[src/rtl/level_run_encoder_pkg.sv]
// Shared definitions for the level run-length encoder.
//   tracker_state_e : run tracker states (IDLE = no open run, RUN = run open)
//   max_run()       : largest run length a CNT_W-bit field can carry
package level_run_encoder_pkg;

    typedef enum logic {
        IDLE = 1'b0,
        RUN  = 1'b1
    } tracker_state_e;

    function automatic int max_run(input int cnt_w);
        return (1 << cnt_w) - 1;
    endfunction

endpackage

[src/rtl/run_token_fifo.sv]
// First-word fall-through token FIFO.
//   clk, reset     : clock, synchronous active-high reset (empties the FIFO)
//   push/push_data : write one entry at posedge (ignored when full)
//   pop            : discard head entry at posedge (ignored when empty)
//   pop_data       : current head entry, zero while empty
//   count/full/empty : registered occupancy
module run_token_fifo #(
    parameter int DEPTH = 4,
    parameter int WIDTH = 9
) (
    input  logic                     clk,
    input  logic                     reset,
    input  logic                     push,
    input  logic [WIDTH-1:0]         push_data,
    input  logic                     pop,
    output logic [WIDTH-1:0]         pop_data,
    output logic [$clog2(DEPTH):0]   count,
    output logic                     full,
    output logic                     empty
);

    localparam int PTR_W = $clog2(DEPTH);
    localparam logic [PTR_W:0] DEPTH_C = (PTR_W + 1)'(DEPTH);

    logic [WIDTH-1:0] mem [DEPTH];
    logic [PTR_W-1:0] wr_ptr;
    logic [PTR_W-1:0] rd_ptr;
    logic             do_push;
    logic             do_pop;

    assign full     = (count == DEPTH_C);
    assign empty    = (count == '0);
    assign do_push  = push && !full;
    assign do_pop   = pop && !empty;
    assign pop_data = empty ? '0 : mem[rd_ptr];

    // NOTE: storage is not reset; an entry is only visible once count covers it,
    // so clearing the pointers and count is enough to discard stale data.
    always_ff @(posedge clk) begin
        if (do_push) begin
            mem[wr_ptr] <= push_data;
        end
    end

    // NOTE: sequential state uses non-blocking assignments so every register
    // samples pre-edge values regardless of statement order.
    always_ff @(posedge clk) begin
        if (reset) begin
            wr_ptr <= '0;
            rd_ptr <= '0;
            count  <= '0;
        end else begin
            // Power-of-two depth lets the pointers wrap by plain overflow.
            if (do_push) wr_ptr <= wr_ptr + 1'b1;
            if (do_pop)  rd_ptr <= rd_ptr + 1'b1;
            case ({do_push, do_pop})
                2'b10:   count <= count + 1'b1;
                2'b01:   count <= count - 1'b1;
                default: count <= count;
            endcase
        end
    end

endmodule

[src/rtl/level_run_encoder.sv]
// Compresses a per-cycle 1-bit level stream into (level, run_length) tokens
// and queues them in a small FWFT FIFO behind a valid/ready interface.
//   clk, reset           : clock, synchronous active-high reset
//   in_valid/in_level    : level sample; accepted when in_valid && in_ready
//   in_ready             : a sample can be accepted this cycle
//   flush                : one-cycle request to close the open run
//   out_valid/out_ready  : token handshake at the FIFO head
//   out_level/out_len    : head token, out_len in 1..2^CNT_W-1
module level_run_encoder
    import level_run_encoder_pkg::*;
#(
    parameter int CNT_W = 8,
    parameter int DEPTH = 4
) (
    input  logic             clk,
    input  logic             reset,
    input  logic             in_valid,
    input  logic             in_level,
    output logic             in_ready,
    input  logic             flush,
    output logic             out_valid,
    input  logic             out_ready,
    output logic             out_level,
    output logic [CNT_W-1:0] out_len
);

    typedef struct packed {
        logic             level;
        logic [CNT_W-1:0] len;
    } token_t;

    localparam int               PTR_W   = $clog2(DEPTH);
    localparam logic [PTR_W:0]   DEPTH_C = (PTR_W + 1)'(DEPTH);
    localparam logic [CNT_W-1:0] MAX_RUN = CNT_W'(max_run(CNT_W));

    tracker_state_e   state_q, state_d;
    logic             cur_level_q, cur_level_d;
    logic [CNT_W-1:0] run_len_q, run_len_d;
    logic             flush_pending_q, flush_pending_d;

    logic             push;
    token_t           push_token;
    token_t           head_token;
    logic [PTR_W:0]   fifo_count;
    logic             fifo_full;
    logic             fifo_empty;
    logic             accept;
    logic             do_flush;

    // Never depends on out_ready: a full FIFO blocks input even if it pops.
    assign in_ready = (fifo_count < DEPTH_C) && !flush_pending_q && !flush;
    assign accept   = in_valid && in_ready;
    // A fresh flush acts immediately when there is room; otherwise it waits.
    assign do_flush = flush_pending_q || (flush && (state_q == RUN));

    always_ff @(posedge clk) begin
        if (reset) begin
            state_q         <= IDLE;
            cur_level_q     <= 1'b0;
            run_len_q       <= '0;
            flush_pending_q <= 1'b0;
        end else begin
            state_q         <= state_d;
            cur_level_q     <= cur_level_d;
            run_len_q       <= run_len_d;
            flush_pending_q <= flush_pending_d;
        end
    end

    // NOTE: every output of this block gets a default first, so no path
    // leaves a variable unassigned and no latch is inferred.
    always_comb begin
        state_d         = state_q;
        cur_level_d     = cur_level_q;
        run_len_d       = run_len_q;
        flush_pending_d = flush_pending_q;
        push            = 1'b0;
        push_token      = '{level: cur_level_q, len: run_len_q};

        if (do_flush) begin
            // in_ready is low whenever a flush is live, so no sample competes.
            if (!fifo_full) begin
                push            = 1'b1;
                state_d         = IDLE;
                run_len_d       = '0;
                flush_pending_d = 1'b0;
            end else begin
                flush_pending_d = 1'b1;
            end
        end else if (accept) begin
            case (state_q)
                IDLE: begin
                    state_d     = RUN;
                    cur_level_d = in_level;
                    run_len_d   = CNT_W'(1);
                end
                RUN: begin
                    if (in_level != cur_level_q) begin
                        push        = 1'b1;
                        cur_level_d = in_level;
                        run_len_d   = CNT_W'(1);
                    end else if (run_len_q == MAX_RUN) begin
                        // Saturated run: emit a full-length token, the current
                        // sample starts the continuation.
                        push      = 1'b1;
                        run_len_d = CNT_W'(1);
                    end else begin
                        run_len_d = run_len_q + 1'b1;
                    end
                end
                default: state_d = IDLE;
            endcase
        end
    end

    run_token_fifo #(
        .DEPTH (DEPTH),
        .WIDTH ($bits(token_t))
    ) u_fifo (
        .clk       (clk),
        .reset     (reset),
        .push      (push),
        .push_data (push_token),
        .pop       (out_ready),
        .pop_data  (head_token),
        .count     (fifo_count),
        .full      (fifo_full),
        .empty     (fifo_empty)
    );

    assign out_valid = !fifo_empty;
    assign out_level = head_token.level;
    assign out_len   = head_token.len;

endmodule

[config.mk]
export PLATFORM = asap7
export DESIGN_NAME = level_run_encoder
export DESIGN_NICKNAME = d
export VERILOG_FILES = /design/src/rtl/level_run_encoder_pkg.sv /design/src/rtl/run_token_fifo.sv /design/src/rtl/level_run_encoder.sv
export SDC_FILE = /design/constraint.sdc
export NUM_CORES = 1
export LEC_CHECK = 0
export BUFFER_PORTS_ARGS = -buffer_cell BUFx2_ASAP7_75t_R
export CAP_MARGIN = 10
export CORE_ASPECT_RATIO = 0.6
export CORE_MARGIN = 0.5
export CORE_UTILIZATION = 49
export CORNER = BC
export DETAILED_ROUTE_END_ITERATION = 7
export GPL_TIMING_DRIVEN = 0
export PLACE_DENSITY = 0.71
export RECOVER_POWER = 50
export SYNTH_ARGS = -nofsm -noshare
export SYNTH_HDL_FRONTEND = slang
export SYNTH_SLANG_ARGS = --single-unit
[constraint.sdc]
# times in ps, capacitances in fF
create_clock -name clk -period 195 [get_ports clk]
set_input_delay 19.5 -clock clk [delete_from_list [all_inputs] [get_ports clk]]
set_output_delay 19.5 -clock clk [all_outputs]
set_load 1 [all_outputs]
==> results by group, run 1 <==
Status
  – Status: finished, violations left
  – Failing checks: negative setup slack

Floorplanning
  – Die area: 104 µm²
  – Rows: 26
  – Die Ht: 8.08 µm
  – Starting Density: 49.8%
  – Chip width: 12.8 µm
  – Io pins: 17
  – Core area: 82.3 µm²

Detailed routing
  – Number of routed nets with antenna violations: 0
  – DRT iter0 DRCs: 56
  – Drt total wl: 853 µm
  – DR vias: 3,078
  – DRT Pass-1 Iters: 4
  – # DRC: 0
  – Routed len/inst: 2.04 µm
  – DR vias/cell: 7.36

Hold path
  – Worst min-delay path class: in -> reg
  – Endpoint, Worst Hold: run_len_q[6]
  – Hold Crit Start: reset
  – Hold depth: 3

Setup path
  – Slowest CP cell: DFFHQNx1
  – Worst EP required: 176 ps
  – Reg-to-reg setup timing slack: -9 ps
  – Critical R2R Capture: u_fifo.mem[0][8]
  – Most used cell, CP: BUFx6f
  – CP Data Arrival Time: 185 ps
  – Worst-path maximum fanout: 7
  – Crit path capture type: output port
  – Worst r2r src: flush_pending_q
  – Setup Crit Path Kind: reg -> out
  – Crit path largest cell delay: 41 ps
  – CP startpoint kind: flip-flop
  – CP Cell Sequence: BUFx6f > BUFx6f > NAND2x1 > OA211x2 > OA21x2 > BUFx2
  – R2R depth: 8

GRT
  – M3 GRT Util: 17.7%
  – GRT Util Overall: 9.99%
  – Global route overflow: 0
  – GRT busiest layer: M2
  – Largest net degree at the start of global routing: 17
  – GR Util M2: 26.8%
  – Number of global-route vias before repair: 2,635
  – M4 GRT Util: 2.61%
  – First-pass GRT wire length: 1.28 mm

Logic synthesis
  – Yosys top cell area share: 39.8%
  – Synthesized Nets: 313
  – Dominant cell type by area after synthesis: DFFHQNx1
  – Synth Flop Type: DFFHQNx1
  – Synthesized instance count: 307
  – Post-synthesis sequential area ratio: 39.8%
  – Synth async-reset ratio: 0%
  – Ranking of synthesized cells by instance count: 56 x DFFHQNx1, 35 x INVx1, 24 x OA21x2
  – Largest cells by area after synthesis: DFFHQNx1 40%, AOI22x1 6.8%, OA21x2 6.0%
  – FF+latch count, synth: 56
  – Yosys warning total: 1
  – Synthesized cell area: 41.0 µm²
  – Mean Syn Cell Area: 0.133 µm²
  – Distinct cells, synth: 31
  – Most numerous cell in the Yosys netlist: DFFHQNx1

STA
  – Fmax: 4.89 GHz
  – Final Hold Viols: 0
  – Final period utilization: 105%
  – RSZ-0062 raised after global routing: true
  – Setup ws final: -9.68 ps
  – Fin crit period: 205 ps
  – Rel. slew slack: 74.8%
  – Worst-Margin Slew: 80.8 ps
  – Final Setup Violations: 43
  – Layout Skew: 2.98 ps
  – Pins Over Slew Limit: 0

Cells and area
  – Ant diodes: 0
  – Fill cells: 424
  – P&R area growth vs syn: 21.2%
  – Fin area: 49.7 µm²
  – Share of layout cells above drive strength 1: 46.4%
  – Fin nets: 371

Place
  – I/O Buffers: 15
  – DP Wirelength: 581 µm
  – RD Place Congestion: 0.556
  – Post-DP Area: 43.7 µm²

Clocking
  – CTS clk-pin slew, worst paths: 23 ps
  – Total CTS buffers: 5
  – # H-tree levels: 2
  – Post-CTS Hold Fix Bufs: 0
  – Clk sinks: 56
  – CTS tree: built
  – Later-pin clock latency in the skew report: 45 ps
  – Root buffer cell: BUFx4
  – CTS Buffer Depth: 2

Pwr
  – Combinational power share: 35.7%
  – Clock power frac: 16.9%
  – Pwr Total: 1.36 mW
  – Pwr dens: 27,400 nW/µm²
  – Leakage power: 37.2 nW
  – Worst VDD drop: 6.42 mV
  – Share of power burned in registers: 47.4%
  – Int Pwr: 0.957 mW
  – Net Sw Frac: 29.6%
  – P_sw: 0.403 mW

Job
  – MaxCap Viol Count: 0
## what timing repair did
item,4_1_cts,5_1_grt
resized for setup,46,19
setup endpoints to repair,49,49
setup buffers,15,14
pin swaps,5,22
cloned,7,2
## state kept, by name, summed over array words and instances, names as in the netlist, named ones only
register	flops
state_q	1
u_fifo.wr_ptr	2
run_len_q	8
cur_level_q	1
u_fifo.mem	36
u_fifo.count	3
flush_pending_q	1
u_fifo.rd_ptr	2
## layout by cell type, fill, tap and decap left out, types with 2 or more instances in the layout
master     n
DFFHQNx1  49
BUFx3     39
INVx1     33
OA21x2    24
OA211x2   20
NAND2x1   19
AOI22x1   19
AO21x1    17
AND2x2    16
AND3x1    14
BUFx6f    13
AOI21x1   13
BUFx2     12
OR3x1      9
DFFHQNx2   7
NAND2x2    5
OAI21x1    5
NOR2x1     5
BUFx4      5
XNOR2x2    4
BUFx4f     4
BUFx12f    3
AND4x1     3
OR2x2      3
OA31x2     3
INVx2      2
XOR2x2     2
AO32x1     2
AND2x4     2
OR4x1      2
AND5x1     2
AND3x4     2
## per-stage QoR
step | std cells | hold slack (ps) | worst slack [ps] | setup TNS (ps) | util [%]
2_1_floorplan | 307 | 34.8 | -6.06 | -92.9 | -
5_1_grt | 418 | 0.281 | -15.0 | -473 | 60.4
4_1_cts | 404 | 0.398 | -8.83 | -291 | 57.9
6_report | 418 | 0.396 | -9.68 | -272 | 60.4
3_5_place_dp | 374 | 36.2 | -17.9 | -547 | 53.1
3_3_place_gp | 374 | 36.2 | -17.6 | -533 | 53.1
## power by group through the flow
stage / Clock, mW / Sequential [mW] / Combinational (mW)
3_3_place_gp: 0 / 0.660 / 0.411
3_5_place_dp: 0 / 0.661 / 0.415
2_1_floorplan: 0 / 0.653 / 0.346
6_report: 0.229 / 0.645 / 0.485
5_1_grt: 0.242 / 0.650 / 0.505
4_1_cts: 0.232 / 0.644 / 0.469
## how the worst max path moves through the flow
stage                       from               end  depth (start not counted)
CTS                 run_len_q[5]  u_fifo.mem[3][4]                          8
global placement    run_len_q[2]  u_fifo.mem[3][2]                          7
floorplan           run_len_q[2]  u_fifo.mem[3][0]                          7
global route           flip-flop        out_len[0]                          6
detailed placement  run_len_q[6]  u_fifo.mem[3][4]                          7
finish                 flip-flop        out_len[0]                          6
## metal layers
metal / part of all wire, % / wire, µm
M2: 41 / 352
M3: 45 / 388
M4: 12 / 100
M5: 1.2 / 10
M6: 0 / 0
M7: 0 / 0
## worst max-delay path: cells and delay by family (launching register included)
family                 cells  cell delay (ps)
AO/OA/AOI/OAI              2               43
buffers and inverters      3               47
flip-flops                 1               41
AND/OR/NAND/NOR            1                6
## logic make-up (layout without fill, tap and decap cells)
group	count (synthesis)	count (layout)	synth area share, %
AO/OA/AOI/OAI	106	106	30.5
AND/OR/NAND/NOR	84	86	18.7
flip-flops	56	56	39.8
buffers and inverters	55	112	8.57
XOR/XNOR	6	6	2.35
## area by class of cell
class,instances,area (µm²),share of cell area [%]
Clock buffer,7,0.744,1.50
Timing Repair Buffer,51,4.69,9.45
Buffer,18,2.51,5.05
Sequential cell,56,16.4,33.1
Multi-Input combinational cell,198,22.2,44.6
Inverter,35,1.56,3.14
Clock inverter,1,0.0729,0.147
Tap cell,52,1.52,3.05
(Power assumes the default switching activity.)
==> run 2, diff against run 1 <==
- PLACE_DENSITY: 0.71 -> 0.68
- clock period: 195 -> 229 ps (I/O delays scaled with it)
==> run 2 against run 1 <==
Compared with the run above: the flow now finishes without violations; die area unchanged; clock power is 7% higher; global-route usage down 0.74 points.
==> results by group, run 2 (same netlist as run 1, synthesis figures left out) <==
Detailed routing
  – DR vias: 2,805 (-8.9%)
  – Routed len/inst: 1.94 µm (-4.8%)
  – Drt total wl: 742 µm (-13%)
  – DR vias/cell: 7.34 (-0.28%)
  – DRT iter0 DRCs: 46 (-18%)
  – Number of routed nets with antenna violations: 0 (unchanged)
  – DRT Pass-1 Iters: 2 (-2)
  – # DRC: 0 (unchanged)

Cells and area
  – Final std cells w/o fill: 382 (-8.6%)
  – Most common cell after layout, fill and taps aside: DFFHQNx1
  – Fill cells: 446 (+5.2%)
  – P&R area growth vs syn: 9.29%
  – Share of layout cells above drive strength 1: 36.7% (-9.8 points)
  – Leading registers by flop count: u_fifo.mem (36), run_len_q (8), u_fifo.count (3)
  – Max reg flops: 36 (unchanged)
  – Ant diodes: 0 (unchanged)
  – Most frequent cells in the layout: 55 x DFFHQNx1, 35 x INVx1, 24 x OA21x2
  – Largest Register: u_fifo.mem
  – Fin nets: 335 (-9.7%)

Floorplanning
  – Io pins: 17 (unchanged)
  – Chip width: 12.8 µm (unchanged)
  – Core area: 82.3 µm² (unchanged)
  – Die area: 104 µm² (unchanged)
  – Die Ht: 8.08 µm (unchanged)
  – Starting Density: 49.8% (unchanged)
  – Rows: 26 (unchanged)

Setup path
  – CP Data Arrival Time: 198 ps (+13 ps)
  – Worst-path maximum fanout: 10 (+3)
  – Crit path capture type: output port
  – Worst EP required: 206 ps (+31 ps)
  – Setup Crit Path Kind: reg -> out
  – Reg-to-reg setup timing slack: 12 ps (+20 ps)
  – CP startpoint kind: flip-flop

Clocking
  – Clk sinks: 56 (unchanged)
  – Root buffer cell: BUFx4
  – Setup Fix Bufs, Post-CTS: 0 (-15)
  – # H-tree levels: 2 (unchanged)
  – CTS Buffer Depth: 2 (unchanged)
  – Later-pin clock latency in the skew report: 45 ps (about the same)
  – Total CTS buffers: 5 (unchanged)
  – CTS tree: built
  – CTS clk-pin slew, worst paths: 23 ps (about the same)

STA
  – RSZ-0062 raised after global routing: false
  – Final Setup Violations: 0 (-100%)
  – Final Hold Viols: 0 (unchanged)
  – Final period utilization: 96.6%
  – Worst-Margin Slew: 66.5 ps (-14.3 ps)
  – Layout Skew: 3.23 ps (+0.254 ps)
  – Rel. slew slack: 79.2% (+4.5 points)
  – Fmax: 4.52 GHz
  – Setup TNS: 0 ps (+272 ps)
  – Fin crit period: 221 ps
  – Pins Over Slew Limit: 0 (unchanged)

Pwr
  – Leakage power: 30.0 nW (-19%)
  – Net Sw Frac: 28.3% (-1.3 points)
  – P_sw: 0.324 mW (-19%)
  – Worst VDD drop: 5.50 mV (-14%)
  – Share of power burned in registers: 47.8% (+0.4 points)
  – Pwr dens: 25,600 nW/µm² (-6.4%)
  – Clock power frac: 21.4% (+4.5 points)
  – Combinational power share: 30.8% (-4.9 points)
  – Int Pwr: 0.823 mW (-14%)

Hold path
  – Worst min-delay path class: in -> reg

Job
  – MaxCap Viol Count: 0 (unchanged)

Status
  – Status: finished, final reports clean

Place
  – DP Wirelength: 564 µm (-2.9%)
  – RD Place Congestion: 0.558 (+0.23%)
  – Cells after DPL: 374 (unchanged)
  – I/O Buffers: 15 (unchanged)

GRT
  – Largest net degree at the start of global routing: 17 (unchanged)
  – First-pass GRT wire length: 1.21 mm (-5.8%)
  – Global route overflow: 0 (unchanged)
  – GRT Util Overall: 9.25% (-0.74 points)
  – Number of global-route vias before repair: 2,600 (-1.3%)
[run 2: metrics by stage]
| step | setup WS, ps | power [mW] | instance area (µm²) | utilization (%) | hold slack [ps] |
|---|---|---|---|---|---|
| after floorplan | 22.5 | 0.850 | 41.0 | - | 35.2 |
| after global placement | 11.8 | 0.912 | 43.6 | 53.0 | 36.1 |
| after detailed placement | 11.5 | 0.914 | 43.6 | 53.0 | 36.3 |
| after CTS | 0.961 | 1.15 | 44.7 | 54.4 | 2.30 |
| after global routing | 2.59 | 1.18 | 44.8 | 54.4 | 2.73 |
| final | 7.81 | 1.15 | 44.8 | 54.4 | 3.42 |
[run 2: power groups by stage]
stage / Clock, mW / Sequential, mW / Combinational, mW
6_report: 0.246 / 0.548 / 0.354
5_1_grt: 0.256 / 0.553 / 0.370
4_1_cts: 0.248 / 0.548 / 0.352
3_5_place_dp: 0 / 0.563 / 0.351
3_3_place_gp: 0 / 0.562 / 0.350
2_1_floorplan: 0 / 0.556 / 0.294
[run 2: layout make-up]
class,count,area (µm²),share of cell area [%]
multi-input cells,196,21.1,47.2
well taps,52,1.52,3.39
repair buffers,15,1.09,2.44
flip-flops and latches,56,16.3,36.5
clock buffers,8,1.14,2.54
plain buffers,20,2.03,4.52
inverters,35,1.53,3.42
[run 2: critical path, cell delays in order, from the launching register on]
cell and delay [ps]:
DFFHQNx1 39, BUFx3 22, BUFx4f 24, NAND2x1 7, OA211x2 26, OA21x2 17, BUFx2 13
[run 2: what timing repair did]
| action | CTS | global route |
|---|---|---|
| gates resized for setup | 1 | 5 |
| hold buffers | 0 | 0 |
| gates cloned | 0 | 0 |
| pin swaps | 0 | 0 |
| setup endpoints to repair | 9 | 9 |
[run 2: worst paths after layout]
kind,cells after the start,to,from
hold / removal,3,run_len_q[6],reset
setup reg to reg,8,u_fifo.mem[2][4],u_fifo.count[0]
setup / recovery,6,out_len[3],flip-flop
hold reg to reg,1,u_fifo.mem[3][6],u_fifo.mem[3][6]
[run 2: layer usage]
metal	vias up	global-route usage (%)	routed length, µm
M7	-	0	0
M6	0	0	0
M5	0	1.20	8
M4	12	3.07	66
M3	139	16.2	318
M2	1542	24.6	348
M1	1112	-	-
==> run 3, diff against run 2 <==
- CELL_PAD_IN_SITES_DETAIL_PLACEMENT: not set -> 1
- CELL_PAD_IN_SITES_GLOBAL_PLACEMENT: not set -> 1
- GPL_TIMING_DRIVEN: 0 -> not set
- PLACE_DENSITY: 0.68 -> not set
- PLACE_DENSITY_LB_ADDON: not set -> 0.1
==> run 3 against run 2 <==
Compared with the run above: fmax up 0.12%; power down 2.6%; clock power down 15%; wire length up 6.7%; combinational power up 2%; clock skew up 0.090 ps; highest routed layer unchanged.
==> results by group, run 3 (same netlist as run 1, synthesis figures left out) <==
Status
  – Status: finished, final reports clean

Floorplanning
  – Starting Density: 49.8% (unchanged)
  – Die Ht: 8.08 µm (unchanged)
  – Chip width: 12.8 µm (unchanged)
  – Die area: 104 µm² (unchanged)
  – Io pins: 17 (unchanged)
  – Rows: 26 (unchanged)
  – Core area: 82.3 µm² (unchanged)

Detailed routing
  – Routed len/inst: 2.05 µm (+5.6%)
  – DRT iter0 DRCs: 55 (+20%)
  – DR vias/cell: 7.21 (-1.8%)
  – Number of routed nets with antenna violations: 0 (unchanged)
  – DR vias: 2,783 (-0.78%)
  – M2 wire length: 371 µm (+6.6%)
  – DRT Pass-1 Iters: 3 (+1)
  – M4 routed WL: 50 µm (-24%)
  – # DRC: 0 (unchanged)
  – WL M3: 359 µm (+13%)
  – Drt total wl: 792 µm (+6.7%)

Setup path
  – Worst-path maximum fanout: 29 (+19)
  – Cell class contributing the biggest share of worst-path delay: flip-flops
  – CP startpoint kind: flip-flop
  – Setup Crit Path Kind: reg -> out
  – CP Cell Sequence: BUFx6f > NAND2x1 > OA211x2 > OA21x2 > BUFx2
  – Crit path capture type: output port
  – Crit path largest cell delay: 51 ps (+13 ps)
  – Worst EP required: 206 ps (about the same)
  – Slowest CP cell: DFFHQNx2
  – CP Data Arrival Time: 198 ps (about the same)
  – Worst path bufs/invs: 2 (-1)

STA
  – Layout Skew: 3.32 ps (+0.0895 ps)
  – Final period utilization: 96.5% (-0.12 points)
  – Setup TNS: 0 ps (unchanged)
  – Fin crit period: 221 ps (-0.271 ps)
  – Rel. slew slack: 78.9% (-0.36 points)
  – RSZ-0062 raised after global routing: false
  – Worst-Margin Slew: 67.6 ps (+1.15 ps)
  – Final hold slack: 2.96 ps (-0.456 ps)
  – Final Hold Viols: 0 (unchanged)
  – Final Setup Violations: 0 (unchanged)
  – Pins Over Slew Limit: 0 (unchanged)
  – Fmax: 4.53 GHz (+0.12%)

Cells and area
  – Most common cell after layout, fill and taps aside: DFFHQNx1
  – Fill cells: 562 (+26%)
  – Multi-input gate area in the final layout: 21.1 µm² (unchanged)
  – P&R area growth vs syn: 8.86%
  – Reg area: 16.4 µm² (+0.18%)
  – Leading registers by flop count: u_fifo.mem (36), run_len_q (8), u_fifo.count (3)
  – Max reg flops: 36 (unchanged)
  – Ant diodes: 0 (unchanged)
  – Final std cells w/o fill: 386 (+1.0%)
  – Largest Register: u_fifo.mem
  – Most frequent cells in the layout: 53 x DFFHQNx1, 35 x INVx1, 24 x OA21x2
  – Share of layout cells above drive strength 1: 38.0% (+1.4 points)
  – Fin area: 44.6 µm² (-0.39%)
  – Fin nets: 339 (+1.2%)

Place
  – I/O Buffers: 16 (+1)
  – Cells after DPL: 374 (unchanged)
  – Post-DP Area: 43.4 µm² (-0.43%)
  – RD Place Congestion: 0.543 (-2.7%)
  – DP Wirelength: 604 µm (+7.1%)

Pwr
  – Pwr dens: 25,000 nW/µm² (-2.3%)
  – Worst VDD drop: 4.91 mV (-11%)
  – Leakage power: 30.1 nW (+0.40%)

Clocking
  – Root buffer cell: BUFx4
  – Clk sinks: 56 (unchanged)
  – Total CTS buffers: 5 (unchanged)
  – CTS tree: built
  – Later-pin clock latency in the skew report: 45 ps (about the same)
  – CTS clk-pin slew, worst paths: 23 ps (about the same)
  – Post-CTS Hold Fix Bufs: 0 (unchanged)
  – # H-tree levels: 2 (unchanged)
  – CTS Buffer Depth: 2 (unchanged)

GRT
  – Global route overflow: 0 (unchanged)
  – First-pass GRT wire length: 1.26 mm (+4.6%)
  – GRT Util Overall: 9.77% (+0.52 points)
  – Number of global-route vias before repair: 2,632 (+1.2%)
  – Largest net degree at the start of global routing: 30 (+13)

Job
  – MaxCap Viol Count: 0 (unchanged)

Hold path
  – Worst min-delay path class: in -> reg
run 3: tightest hold or removal path, delay by kind of cell:
kind	cells	cell delay [ps]
AND/OR/NAND/NOR	1	8
buffers and inverters	1	16
AO/OA/AOI/OAI	1	14
run 3: what timing repair did:
item                       4_1_cts  5_1_grt
gates resized for setup          1        2
setup buffers                    0        4
setup endpoints to repair        3        6
gates cloned                     0        0
run 3: through the flow:
step                      power (mW)  util (%)  setup WS [ps]
after floorplan                0.850         -           22.5
after global placement         0.914      52.8           19.9
after detailed placement       0.919      52.8           14.3
after CTS                       1.12      53.9           2.93
after global routing            1.15      54.2           1.03
final                           1.12      54.2           8.08
run 3: per-layer routing:
layer,vias up,part of all wire (%),global-route usage [%]
M1,1120,-,-
M2,1543,47,24.6
M3,99,45,18.2
M4,21,6.3,2.72
M5,0,1.4,1.86
M6,0,0,0
M7,-,0,0
run 3: final timing paths:
kind | from | endpoint | slack, ps | cells past startpoint
max | flip-flop | out_len[2] | 8 | 5
min | reset | run_len_q[6] | 3 | 3
max reg2reg | u_fifo.count[0] | u_fifo.mem[3][4] | 11 | 6
min reg2reg | u_fifo.mem[3][1] | u_fifo.mem[3][1] | 37 | 1
run 3: layout make-up:
class / instances / area share (%)
clock buffers: 7 / 1.83
clock inverters: 1 / 0.163
inverters: 35 / 3.43
multi-input cells: 196 / 47.4
flip-flops and latches: 56 / 36.7
well taps: 52 / 3.40
repair buffers: 39 / 7.09
run 3: report_power, final:
| group | switching, mW | leakage [nW] | internal, mW | total, mW |
|---|---|---|---|---|
| clock | 0.120 | 0.701 | 0.0904 | 0.210 |
| sequential | 0.0599 | 8.71 | 0.486 | 0.546 |
| combinational | 0.148 | 20.7 | 0.213 | 0.361 |
| total | 0.328 | 30.1 | 0.790 | 1.12 |
